[config.mk]
export PLATFORM = asap7
export DESIGN_NAME = peripheral_mpi_packet_fifo_flat
export DESIGN_NICKNAME = d
export VERILOG_FILES = /design/src/rtl/peripheral_mpi_packet_fifo_if.sv /design/src/rtl/peripheral_mpi_packet_fifo.sv /design/src/flat_wrapper.sv
export SDC_FILE = /design/constraint.sdc
export NUM_CORES = 1
export LEC_CHECK = 0
export ABC_AREA = 1
export BUFFER_PORTS_ARGS = -buffer_cell BUFx2_ASAP7_75t_R
export CAP_MARGIN = 20
export CORE_UTILIZATION = 25
export CORNER = WC
export CTS_CLUSTER_SIZE = 30
export DETAILED_ROUTE_END_ITERATION = 7
export HOLD_SLACK_MARGIN = 15.0
export MAX_ROUTING_LAYER = M5
export PLACE_DENSITY_LB_ADDON = 0.3
export SYNTH_ARGS = -nofsm -noshare
export SYNTH_HDL_FRONTEND = slang
export SYNTH_SLANG_ARGS = --single-unit
export TNS_END_PERCENT = 100
[constraint.sdc]
# times in ps, capacitances in fF
create_clock -name clk -period 880 [get_ports clk]
set_input_delay 132 -clock clk [delete_from_list [all_inputs] [get_ports clk]]
set_output_delay 132 -clock clk [all_outputs]
set_load 5 [all_outputs]
[src/rtl/peripheral_mpi_packet_fifo_if.sv]
// Flit handshake bundle between a NoC router output, the packet FIFO and the MPI buffer input.
// The slave view belongs to the FIFO; the master view belongs to whatever drives and drains it.
interface peripheral_mpi_packet_fifo_if #(
    parameter int NOC_FLIT_WIDTH = 32,
    parameter int DEPTH          = 16
);
    localparam int CW = $clog2(DEPTH + 1);

    logic [NOC_FLIT_WIDTH-1:0] in_flit;
    logic                      in_last;
    logic                      in_valid;
    logic                      in_ready;
    logic [NOC_FLIT_WIDTH-1:0] out_flit;
    logic                      out_last;
    logic                      out_valid;
    logic                      out_ready;
    logic [CW-1:0]             fill_level;
    logic [CW-1:0]             packet_count;

    modport slave (
        input  in_flit, in_last, in_valid, out_ready,
        output in_ready, out_flit, out_last, out_valid, fill_level, packet_count
    );

    modport master (
        output in_flit, in_last, in_valid, out_ready,
        input  in_ready, out_flit, out_last, out_valid, fill_level, packet_count
    );
endinterface

[src/rtl/peripheral_mpi_packet_fifo.sv]
// Store-and-forward packet FIFO between a NoC router output and the MPI buffer NoC input.
// A packet is released only once its last flit is stored, unless it is too long to fit (cut-through fallback).
module peripheral_mpi_packet_fifo #(
    parameter int NOC_FLIT_WIDTH = 32,
    parameter int DEPTH          = 16
) (
    input  logic                          clk,
    input  logic                          rst,
    peripheral_mpi_packet_fifo_if.slave   bus
);
    localparam int              CW   = $clog2(DEPTH + 1);
    localparam int              AW   = $clog2(DEPTH);
    localparam logic [CW-1:0]   FULL = CW'(DEPTH);

    logic [NOC_FLIT_WIDTH:0] mem [DEPTH];
    logic [AW-1:0]           rptr, wptr;
    logic [CW-1:0]           fill_level, packet_count;
    logic                    fallback;
    logic                    full, in_ready_i, out_valid_i;
    logic                    push, pop, push_last, pop_last;
    logic [NOC_FLIT_WIDTH:0] head;

    assign full        = (fill_level == FULL);
    assign in_ready_i  = !rst && !full;
    // Fallback keeps a packet longer than DEPTH flowing once the FIFO drops below full.
    assign out_valid_i = (fill_level != '0) && ((packet_count != '0) || full || fallback);
    assign push        = bus.in_valid && in_ready_i;
    assign pop         = out_valid_i && bus.out_ready;
    assign head        = mem[rptr];
    assign push_last   = push && bus.in_last;
    assign pop_last    = pop && head[NOC_FLIT_WIDTH];

    assign bus.in_ready     = in_ready_i;
    assign bus.out_valid    = out_valid_i;
    assign bus.out_flit     = head[NOC_FLIT_WIDTH-1:0];
    assign bus.out_last     = head[NOC_FLIT_WIDTH];
    assign bus.fill_level   = fill_level;
    assign bus.packet_count = packet_count;

    // Storage is intentionally not reset; only pointers and counts qualify its contents.
    always_ff @(posedge clk) begin
        if (push) mem[wptr] <= {bus.in_last, bus.in_flit};
    end

    always_ff @(posedge clk or posedge rst) begin
        if (rst) begin
            rptr         <= '0;
            wptr         <= '0;
            fill_level   <= '0;
            packet_count <= '0;
            fallback     <= 1'b0;
        end else begin
            if (push) wptr <= wptr + AW'(1);
            if (pop)  rptr <= rptr + AW'(1);

            case ({push, pop})
                2'b10:   fill_level <= fill_level + CW'(1);
                2'b01:   fill_level <= fill_level - CW'(1);
                default: fill_level <= fill_level;
            endcase

            case ({push_last, pop_last})
                2'b10:   packet_count <= packet_count + CW'(1);
                2'b01:   packet_count <= packet_count - CW'(1);
                default: packet_count <= packet_count;
            endcase

            // Full with no complete packet means the head packet cannot fit; drain it through.
            if (pop_last)
                fallback <= 1'b0;
            else if (full && packet_count == '0)
                fallback <= 1'b1;
        end
    end
endmodule

[src/flat_wrapper.sv]
// flat-port wrapper written by rule: the top's interface ports become plain ports
module peripheral_mpi_packet_fifo_flat 
#(
    parameter int NOC_FLIT_WIDTH = 32,
    parameter int DEPTH          = 16
)
  (clk, rst, bus_in_flit, bus_in_last, bus_in_valid, bus_out_ready, bus_in_ready, bus_out_flit, bus_out_last, bus_out_valid, bus_fill_level, bus_packet_count);
  peripheral_mpi_packet_fifo_if #(.NOC_FLIT_WIDTH(NOC_FLIT_WIDTH), .DEPTH(DEPTH)) bus_i ();
  input  logic clk;
  input  logic rst;
  input wire logic [$bits(bus_i.in_flit)-1:0] bus_in_flit;
  input wire logic [$bits(bus_i.in_last)-1:0] bus_in_last;
  input wire logic [$bits(bus_i.in_valid)-1:0] bus_in_valid;
  input wire logic [$bits(bus_i.out_ready)-1:0] bus_out_ready;
  output wire logic [$bits(bus_i.in_ready)-1:0] bus_in_ready;
  output wire logic [$bits(bus_i.out_flit)-1:0] bus_out_flit;
  output wire logic [$bits(bus_i.out_last)-1:0] bus_out_last;
  output wire logic [$bits(bus_i.out_valid)-1:0] bus_out_valid;
  output wire logic [$bits(bus_i.fill_level)-1:0] bus_fill_level;
  output wire logic [$bits(bus_i.packet_count)-1:0] bus_packet_count;
  assign bus_i.in_flit = bus_in_flit;
  assign bus_i.in_last = bus_in_last;
  assign bus_i.in_valid = bus_in_valid;
  assign bus_i.out_ready = bus_out_ready;
  assign bus_in_ready = bus_i.in_ready;
  assign bus_out_flit = bus_i.out_flit;
  assign bus_out_last = bus_i.out_last;
  assign bus_out_valid = bus_i.out_valid;
  assign bus_fill_level = bus_i.fill_level;
  assign bus_packet_count = bus_i.packet_count;
  peripheral_mpi_packet_fifo #(.NOC_FLIT_WIDTH(NOC_FLIT_WIDTH), .DEPTH(DEPTH)) u_core (.clk(clk), .rst(rst), .bus(bus_i));
endmodule
==> impl_metrics.env, run 1 <==
export IMPL_status="complete, no violations"
export IMPL_cap_viol_max_count=0
export IMPL_maxSlewViolCount=0
export IMPL_die_area_mm2=0.00167
export IMPL_r2r_slack_ps=97
export IMPL_cts_clk_slew_worst_paths_ps=24
export IMPL_arrival_ps=717
export IMPL_yosysWarnings=1
export IMPL_initial_core_util_pct=25.2
export IMPL_gr_total_overflow=0
export IMPL_gp_congestion=0.573
export IMPL_h_tree_depth=2
export IMPL_startpoint="u_core.rptr[2]$_DFFE_PP0P_"
export IMPL_die_w_um=40.9
export IMPL_final_hold_violation_count=0
export IMPL_peakVddDrop_uv=2410
export IMPL_via_count=25498
export IMPL_fmax_ghz=1.18
export IMPL_synth_cells=2879
export IMPL_required_ps=748
export IMPL_cts_path_max_buffers=3
export IMPL_yosys_area_share_simple_pct=21.2
export IMPL_synthTopCellsByCount="DFFHQNx1, NAND2x1, AO21x1, OAI21x1, OA21x2"
export IMPL_grt_pass1_wl_um=13900
export IMPL_dr_wl_m3_um=4620
export IMPL_wl_m2_um=4120
export IMPL_fin_crit_ps=849
export IMPL_area_growth_pct=4.15
export IMPL_io_pins=82
export IMPL_crit_type="reg2out"
export IMPL_fin_tns_setup_ps=0
export IMPL_yosys_cell_types_count=32
export IMPL_cts_inserted_buffers=34
export IMPL_powerDensity_mw_per_mm2=8370
export IMPL_synth_area_um2=378
export IMPL_final_period_utilization_pct=96.4
export IMPL_r2r_cells=14
export IMPL_grt_max_degree=67
export IMPL_drt_wl_total_um=9500
export IMPL_cts_root_buf="BUFx8"
export IMPL_gr_usage_all_layers_pct=8.70
export IMPL_yosysTopAreaCell="DFFHQNx1"
export IMPL_synth_adder_area_share_pct=0.216
export IMPL_clk_insertion_delay_late_ps=133
export IMPL_grt_setup_unrepaired="no"
export IMPL_tightestPinTransition_ps=260
export IMPL_dr_wl_m4_um=608
export IMPL_maxSlewHeadroom_pct=18.8
export IMPL_syn_avg_cell_area_um2=0.131
export IMPL_fin_area_um2=394
export IMPL_synth_comb_area_leader="compound AO/OA/AOI/OAI gates"
export IMPL_setup_violations=0
export IMPL_portBuffers=81
export IMPL_avgRoutedWirePerCell_um=2.99
export IMPL_yosys_top_cells_area="DFFHQNx1, NAND2x1, AO21x1"
export IMPL_critical_path_peak_fanout=35
export IMPL_drtAntennaViolNets=0
export IMPL_synth_most_common_cell="DFFHQNx1"
export IMPL_place_area_um2=380
export IMPL_ys_flop_type="DFFHQNx1"
export IMPL_clock_sinks=547
export IMPL_synth_seq_cells=547
export IMPL_dr_pass1_iters=4
export IMPL_core_area_mm2=0.00150
export IMPL_synth_compound_area_share_pct=28.6
export IMPL_fin_skew_ps=12.2
export IMPL_whs_ps=66.6
export IMPL_holdCritPathClass="in2reg"
export IMPL_crit_end="bus_out_flit[8]"
export IMPL_core_rowCount=143
export IMPL_yosysSeqAreaShare_pct=42.6
export IMPL_r2r_start="u_core.bus.fill_level[2]$_DFFE_PP0P_"
export IMPL_synthDominantCellAreaShare_pct=40.7
export IMPL_synthArstFlopShare_pct=3.47
export IMPL_grt_pass1_vias=22689
export IMPL_final_nets=2840
export IMPL_cts_tree="built"
export IMPL_endpoint_kind="output pin"
export IMPL_hpwl_um=5320
export IMPL_drive_gt1_share_pct=19.5
export IMPL_drtIter0Drc=446
export IMPL_die_y_um=40.9
export IMPL_synth_xor_area_share_pct=0.551
export IMPL_reg2reg_to="u_core.bus.packet_count[3]$_DFFE_PP0P_"
export IMPL_total_leakage_power_nw=4240
export IMPL_routed_via_density=8.02
export IMPL_drc=0
export IMPL_start_kind="flop"
export IMPL_antenna_cells=0
cell families (layout without fill, tap and decap cells):
logic type,count (synthesis),in the layout
flops,547,547
compound gates,1060,1060
xor+xnor,13,13
other cells,1,19
fa+ha+maj,4,4
simple gates,889,889
buf+inv,365,289
where the power goes:
part	switching, W	internal, W
registers	0.000191	0.00112
logic	0.000788	0.000736
clock network	0.000215	0.000244
total	0.00119	0.00210
cells in the final DEF (no fill, tap or decap), types with 3 or more instances in the layout:
master,synthesis,layout
NAND3x1,4,4
NOR2x2,2,3
BUFx2,218,111
NAND2x2,5,5
AO221x1,9,9
INVx2,4,5
BUFx16f,0,30
DFFASRHQNx1,19,19
TIEHIx1,1,19
BUFx4f,3,8
NOR2x1,91,90
AOI21x1,15,15
OAI22x1,15,15
INVx3,0,8
BUFx6f,4,7
NAND2x1,518,518
OR3x1,116,116
AO22x1,3,3
AND3x1,47,47
INVx1,77,70
BUFx5,0,18
DFFHQNx1,528,528
OA211x2,70,70
BUFx3,57,16
OA21x2,237,237
BUFx8,0,5
AND2x2,3,3
AO21x1,440,440
OAI21x1,271,271
OR4x1,99,99
FAx1,4,4
XOR2x2,13,13
repair_timing:
action / in CTS / in global routing
gates cloned: 0 / 1
hold buffers: 0 / 0
endpoints found under the setup margin: 9 / 7
pin swaps: 0 / 0
setup buffers: 2 / 0
endpoints found under the hold margin: 0 / 0
resized for setup: 0 / 3
cell type report:
cell class / instances / area [um^2]
Timing Repair inverter: 1 / 0.0583
Inverter: 81 / 3.91
Tap cell: 358 / 10.4
Clock inverter: 8 / 1.08
Fill cell: 6582 / 1110
Timing Repair Buffer: 149 / 12.4
Multi-Input combinational cell: 1966 / 191
Clock buffer: 50 / 12.9
Sequential cell: 547 / 161
Tie cell: 19 / 0.831
state kept, by name, indices dropped and copies added, names as in the netlist:
register,count
u_core.bus.fill_level,5
u_core.mem,528
u_core.rptr,4
u_core.bus.packet_count,5
u_core.fallback,1
u_core.wptr,4
how the worst min path moves through the flow:
stage | startpoint | end | slack, ps | cells after the start
final | bus_out_ready | u_core.rptr[0]$_DFFE_PP0P_ | 67 | 3
after global routing | bus_in_flit[12] | u_core.mem[7][12]$_DFFE_PP_ | 59 | 2
after CTS | bus_out_ready | u_core.rptr[0]$_DFFE_PP0P_ | 59 | 3
after detailed placement | u_core.mem[5][27]$_DFFE_PP_ | u_core.mem[5][27]$_DFFE_PP_ | 76 | 1
after global placement | u_core.mem[5][6]$_DFFE_PP_ | u_core.mem[5][6]$_DFFE_PP_ | 75 | 1
after floorplan | u_core.mem[4][0]$_DFFE_PP_ | u_core.mem[4][0]$_DFFE_PP_ | 73 | 1
per-layer routing:
metal  share of wire (%)  track usage, %
M2                    43            16.4
M4                   6.4            1.35
M3                    49            13.7
M6                     0               -
M7                     0               -
M5                   1.6           0.905
worst max-delay path: stages (launching register included):
cell	delay, ps
DFFASRHQNx1	143
INVx4	96
BUFx5	110
OA21x2	53
OA21x2	31
AO22x1	37
NAND2x1	16
OA21x2	35
BUFx2	43
through the flow:
stage | power [W] | std cells | util [%] | setup WS, ps
2_1_floorplan | 0.00263 | 2897 | - | 131
3_3_place_gp | 0.00286 | 3118 | 25.3 | 100
3_5_place_dp | 0.00287 | 3118 | 25.3 | 99.8
4_1_cts | 0.00332 | 3178 | 26.2 | 11.5
5_1_grt | 0.00343 | 3179 | 26.3 | 7.56
6_report | 0.00330 | 3179 | 26.3 | 31.4
No activity file was read; power rests on OpenSTA's default activity.
==> run 2: changes to the inputs <==
clock period = 780 ps   (was 880 ps; I/O delays follow)
==> run 2 against run 1 <==
Register-to-register slack worse by 53 ps. Global-route usage is 0.18 points lower. Critical path depth did not move. Power increased by 14%. Sequential cell count stayed put. Combinational power rose by 14%. Non-clock buffer count grew 4. Clock power is 16% higher. Cell area is 0.72% higher. Hold slack worse by 20 ps. First-iteration DRC count up 2.2%. Sequential power increased by 13%. Critical endpoint is now bus_out_flit[7].
==> impl_metrics.env, run 2 (synthesis results as in run 1) <==
export IMPL_gr_usage_m2_pct=16.5
export IMPL_die_area_mm2=0.00167
export IMPL_swShare_pct=35.9
export IMPL_drc=0
export IMPL_initial_core_util_pct=25.2
export IMPL_arrival_ps=639
export IMPL_required_ps=663
export IMPL_maxSlewHeadroom_pct=18.2
export IMPL_seq_power_share_pct=39.3
export IMPL_r2r_slack_ps=44
export IMPL_critical_path_peak_fanout=85
export IMPL_area_growth_pct=4.90
export IMPL_largest_register="u_core.mem"
export IMPL_gr_usage_all_layers_pct=8.52
export IMPL_tightestPinTransition_ps=262
export IMPL_r2r_cells=15
export IMPL_cap_viol_max_count=0
export IMPL_clock_sinks=547
export IMPL_holdCritPathClass="in2async"
export IMPL_power_frac_clock_pct=14.2
export IMPL_start_kind="flop"
export IMPL_grt_pass1_wl_um=13700
export IMPL_endpoint_kind="output pin"
export IMPL_gr_usage_m4_pct=1.35
export IMPL_fmax_ghz=1.32
export IMPL_portBuffers=81
export IMPL_place_area_um2=380
export IMPL_via_count=25183
export IMPL_dp_cells=3117
export IMPL_drive_gt1_share_pct=19.8
export IMPL_n_fill_cell=6562
export IMPL_p_int_w=0.00240
export IMPL_gp_congestion=0.583
export IMPL_grt_pass1_vias=22560
export IMPL_h_tree_depth=2
export IMPL_routed_via_density=7.90
export IMPL_fin_skew_ps=13.0
export IMPL_final_hold_violation_count=0
export IMPL_grt_use_m3_pct=12.9
export IMPL_drtAntennaViolNets=0
export IMPL_cts_clk_slew_worst_paths_ps=24
export IMPL_top_usage_layer="M2"
export IMPL_setup_violations=0
export IMPL_powerDensity_mw_per_mm2=9470
export IMPL_die_w_um=40.9
export IMPL_fin_crit_ps=756
export IMPL_power_w=0.00376
export IMPL_drt_wl_total_um=9340
export IMPL_dr_pass1_iters=4
export IMPL_status="complete, no violations"
export IMPL_fin_tns_setup_ps=0
export IMPL_cts_root_buf="BUFx8"
export IMPL_grt_max_degree=86
export IMPL_r2r_start="u_core.rptr[1]$_DFFE_PP0P_"
export IMPL_stdcell_count=3187
export IMPL_maxSlewViolCount=0
export IMPL_core_rowCount=143
export IMPL_hpwl_um=5450
export IMPL_cts_inserted_buffers=34
export IMPL_avgRoutedWirePerCell_um=2.93
export IMPL_core_area_mm2=0.00150
export IMPL_die_y_um=40.9
export IMPL_io_pins=82
export IMPL_total_leakage_power_nw=4300
export IMPL_clk_insertion_delay_late_ps=134
export IMPL_drtIter0Drc=456
export IMPL_share_comb_of_total_power_pct=46.5
export IMPL_reg2reg_to="u_core.bus.packet_count[3]$_DFFE_PP0P_"
export IMPL_final_period_utilization_pct=96.9
export IMPL_largest_register_ffs=528
export IMPL_final_nets=2844
export IMPL_top_regs="u_core.mem x528, u_core.bus.fill_level x5, u_core.bus.packet_count x5"
export IMPL_antenna_cells=0
export IMPL_fin_area_um2=397
export IMPL_cts_path_max_buffers=3
export IMPL_layout_commonest_cell="DFFHQNx1"
export IMPL_switchingPower_w=0.00135
export IMPL_cts_tree="built"
export IMPL_crit_type="reg2out"
export IMPL_peakVddDrop_uv=2760
export IMPL_mostFrequentLayoutCells="DFFHQNx1, NAND2x1, AO21x1"
export IMPL_gr_total_overflow=0
-- run 2: worst max path at each step --
stage	to	startpoint	cells past startpoint	slack, ps
finish	bus_out_flit[7]	u_core.rptr[0]$_DFFE_PP0P_	8	24
global route	bus_out_flit[22]	u_core.rptr[1]$_DFFE_PP0P_	9	-0.3
CTS	bus_out_flit[22]	u_core.rptr[0]$_DFFE_PP0P_	10	-1
detailed placement	u_core.bus.packet_count[3]$_DFFE_PP0P_	u_core.rptr[1]$_DFFE_PP0P_	13	32
global placement	u_core.bus.packet_count[3]$_DFFE_PP0P_	u_core.rptr[1]$_DFFE_PP0P_	13	32
floorplan	u_core.bus.packet_count[3]$_DFFE_PP0P_	rst	13	46
-- run 2: cell type report --
type	count	area (um^2)	share of cell area [%]
tap	358	10.4	2.63
clock buffer	55	13.8	3.49
multi-input combinational	1966	191	48.2
timing repair inverter	1	0.0583	0.0147
tie	19	0.831	0.209
clock inverter	7	1.14	0.286
timing repair buffer	153	14.3	3.60
sequential	547	161	40.6
inverter	81	3.91	0.984
-- run 2: stage by stage --
| stage | hold slack [ps] | setup WS [ps] | utilization [%] |
|---|---|---|---|
| floorplan | 72.9 | 46.0 | - |
| global placement | 74.9 | 31.7 | 25.3 |
| global route | 37.7 | -0.297 | 26.4 |
| finish | 46.4 | 24.2 | 26.4 |
| detailed placement | 75.8 | 31.6 | 25.3 |
| CTS | 38.3 | -1.26 | 26.4 |
-- run 2: what timing repair did --
action,4_1_cts,5_1_grt
setup buffers,4,3
pin swaps,0,0
hold buffers,0,0
hold endpoints to repair,0,0
cloned,1,0
endpoints found under the setup margin,32,27
resized for setup,23,25
-- run 2: power groups by stage --
| stage | logic, W | clock network [W] | registers (W) |
|---|---|---|---|
| floorplan | 0.00149 | 0 | 0.00147 |
| global placement | 0.00173 | 0 | 0.00150 |
| detailed placement | 0.00174 | 0 | 0.00150 |
| CTS | 0.00175 | 0.000543 | 0.00148 |
| global route | 0.00184 | 0.000563 | 0.00150 |
| finish | 0.00175 | 0.000533 | 0.00148 |
-- run 2: layer usage --
metal  vias to the layer above  routed length, um
M2                       14610               4220
M5                           0                176
M4                         109                528
M6                           0                  0
M3                         812               4410
M7                           -                  0
M1                        9652                  -
-- run 2: critical path, stage by stage, from the launching register on --
cell	delay, ps
DFFASRHQNx1	97
BUFx6f	37
INVx6	17
BUFx6f	54
OR3x1	72
OA211x2	57
AO21x1	40
OAI22x1	32
BUFx2	52
==> run 3: changes to the inputs <==
RECOVER_POWER = 25   (was unset)
TNS_END_PERCENT = unset   (was 100)
==> run 3 against run 2 <==
Largest power group unchanged. Clock skew increased by 0.086 ps. Count of clock-buffer cells in the layout unchanged. Register-to-register slack got worse by 6 ps. First-iteration DRC count decreased by 2.2%. Global-route usage unchanged. Critical path depth unchanged. Die area unchanged. Hold slack improved by 0.19 ps. The flow now finishes with violations (max-slew violations). Power about the same. Critical endpoint unchanged. Highest routed layer unchanged.
==> impl_metrics.env, run 3 (synthesis results as in run 1) <==
export IMPL_status="finished with violations"
export IMPL_violations="max-slew violations"
export IMPL_drtIter0Drc=446
export IMPL_die_y_um=40.9
export IMPL_whs_ps=46.6
export IMPL_cts_inserted_buffers=34
export IMPL_cts_path_max_buffers=3
export IMPL_die_area_mm2=0.00167
export IMPL_final_nets=2844
export IMPL_start_kind="flop"
export IMPL_via_count=25216
export IMPL_crit_type="reg2out"
export IMPL_total_leakage_power_nw=4280
export IMPL_largest_register_ffs=528
export IMPL_drtAntennaViolNets=0
export IMPL_cap_viol_max_count=0
export IMPL_endpoint_kind="output pin"
export IMPL_top_regs="u_core.mem x528, u_core.bus.fill_level x5, u_core.bus.packet_count x5"
export IMPL_power_frac_clock_pct=14.2
export IMPL_place_area_um2=380
export IMPL_share_comb_of_total_power_pct=46.5
export IMPL_gr_total_overflow=0
export IMPL_core_rowCount=143
export IMPL_largest_register="u_core.mem"
export IMPL_core_area_mm2=0.00150
export IMPL_grt_pass1_vias=22560
export IMPL_powerDensity_mw_per_mm2=9480
export IMPL_drc=0
export IMPL_swShare_pct=35.9
export IMPL_gp_congestion=0.583
export IMPL_layout_commonest_cell="DFFHQNx1"
export IMPL_grt_max_degree=86
export IMPL_avgRoutedWirePerCell_um=2.93
export IMPL_peakVddDrop_uv=2760
export IMPL_clock_sinks=547
export IMPL_die_w_um=40.9
export IMPL_h_tree_depth=2
export IMPL_final_period_utilization_pct=96.9
export IMPL_fin_crit_ps=756
export IMPL_critical_path_peak_fanout=85
export IMPL_final_hold_violation_count=0
export IMPL_fin_area_um2=396
export IMPL_routed_via_density=7.91
export IMPL_required_ps=663
export IMPL_tightestPinTransition_ps=411
export IMPL_antenna_cells=0
export IMPL_drt_wl_total_um=9340
export IMPL_p_int_w=0.00241
export IMPL_arrival_ps=639
export IMPL_hpwl_um=5450
export IMPL_fin_skew_ps=13.1
export IMPL_mostFrequentLayoutCells="DFFHQNx1, NAND2x1, AO21x1"
export IMPL_setup_violations=0
export IMPL_setup_slack_ps=24.0
export IMPL_maxSlewHeadroom_pct=-28.4
export IMPL_drive_gt1_share_pct=19.6
export IMPL_io_pins=82
export IMPL_seq_power_share_pct=39.3
export IMPL_fmax_ghz=1.32
export IMPL_pre_cts_slack_ps=31.6
export IMPL_dr_pass1_iters=4
export IMPL_power_w=0.00376
export IMPL_grt_pass1_wl_um=13700
export IMPL_holdCritPathClass="in2async"
export IMPL_initial_core_util_pct=25.2
export IMPL_gr_usage_all_layers_pct=8.52
export IMPL_cts_clk_slew_worst_paths_ps=24
export IMPL_switchingPower_w=0.00135
export IMPL_cts_root_buf="BUFx8"
export IMPL_clk_insertion_delay_late_ps=134
export IMPL_area_growth_pct=4.77
export IMPL_maxSlewViolCount=223
export IMPL_cts_tree="built"
export IMPL_portBuffers=81
## run 3: cell types whose count changed in the layout (fill, tap and decap cells not counted)
| cell | change |
|---|---|
| BUFx2 | +10 |
| BUFx3 | -5 |
| BUFx5 | -4 |
| BUFx6f | -1 |
| INVx1 | +2 |
| INVx2 | -2 |
| NAND2x1 | +3 |
| NAND2x2 | -3 |
## run 3: worst paths after layout
kind                       slack (ps)                                      to                            startpoint  cells after the start
max                                24                         bus_out_flit[7]            u_core.rptr[0]$_DFFE_PP0P_                      8
min                                47    u_core.bus.fill_level[1]$_DFFE_PP0P_                                   rst                      3
max reg2reg                        38  u_core.bus.packet_count[3]$_DFFE_PP0P_  u_core.bus.fill_level[2]$_DFFE_PP0P_                     14
min reg2reg                        75             u_core.mem[5][23]$_DFFE_PP_           u_core.mem[5][23]$_DFFE_PP_                      1
max in group asynchronous         688              u_core.rptr[2]$_DFFE_PP0P_                                   rst                      3
min in group clk                   54             u_core.mem[7][31]$_DFFE_PP_                       bus_in_flit[31]                      2
## run 3: worst max-delay path: stages (launching register included)
cell and delay [ps]:
DFFASRHQNx1 97, BUFx6f 38, INVx6 17, BUFx6f 54, OR3x1 73, OA211x2 58
AO21x1 40, OAI22x1 31, BUFx2 52
## run 3: per-layer routing
| metal | routed length, um | part of all wire, % | track usage (%) | vias to the layer above |
|---|---|---|---|---|
| M7 | 0 | 0 | - | - |
| M6 | 0 | 0 | - | 0 |
| M5 | 174 | 1.9 | 1.07 | 0 |
| M4 | 528 | 5.7 | 1.35 | 103 |
| M3 | 4410 | 47 | 12.9 | 813 |
| M2 | 4230 | 45 | 16.5 | 14648 |
| M1 | - | - | - | 9652 |
## run 3: through the flow
step / TNS, ps / utilization, % / cells
global placement: 0 / 25.3 / 3117
detailed placement: 0 / 25.3 / 3117
global route: -0.297 / 26.4 / 3187
finish: 0 / 26.4 / 3187
floorplan: 0 / - / 2897
CTS: -2.28 / 26.4 / 3184
## run 3: repair_timing
action | in CTS | in global routing
resized for setup | 23 | 25
hold buffers | 0 | 0
cloned | 1 | 0
setup endpoints to repair | 32 | 27
endpoints found under the hold margin | 0 | 0
setup buffers | 4 | 3
## run 3: cell type report
| type | instances | area (um^2) |
|---|---|---|
| Clock buffer | 55 | 13.8 |
| Clock inverter | 7 | 1.14 |
| Fill cell | 6564 | 1100 |
| Inverter | 81 | 3.88 |
| Multi-Input combinational cell | 1966 | 191 |
| Sequential cell | 547 | 161 |
| Tap cell | 358 | 10.4 |
| Tie cell | 19 | 0.831 |
| Timing Repair Buffer | 153 | 14.0 |
| Timing Repair inverter | 1 | 0.0583 |
## run 3: power groups by stage
| stage | clock [W] | sequential, W | combinational (W) |
|---|---|---|---|
| detailed placement | 0 | 0.00150 | 0.00174 |
| CTS | 0.000543 | 0.00148 | 0.00175 |
| global placement | 0 | 0.00150 | 0.00173 |
| finish | 0.000533 | 0.00148 | 0.00175 |
| global route | 0.000563 | 0.00150 | 0.00184 |
| floorplan | 0 | 0.00147 | 0.00149 |
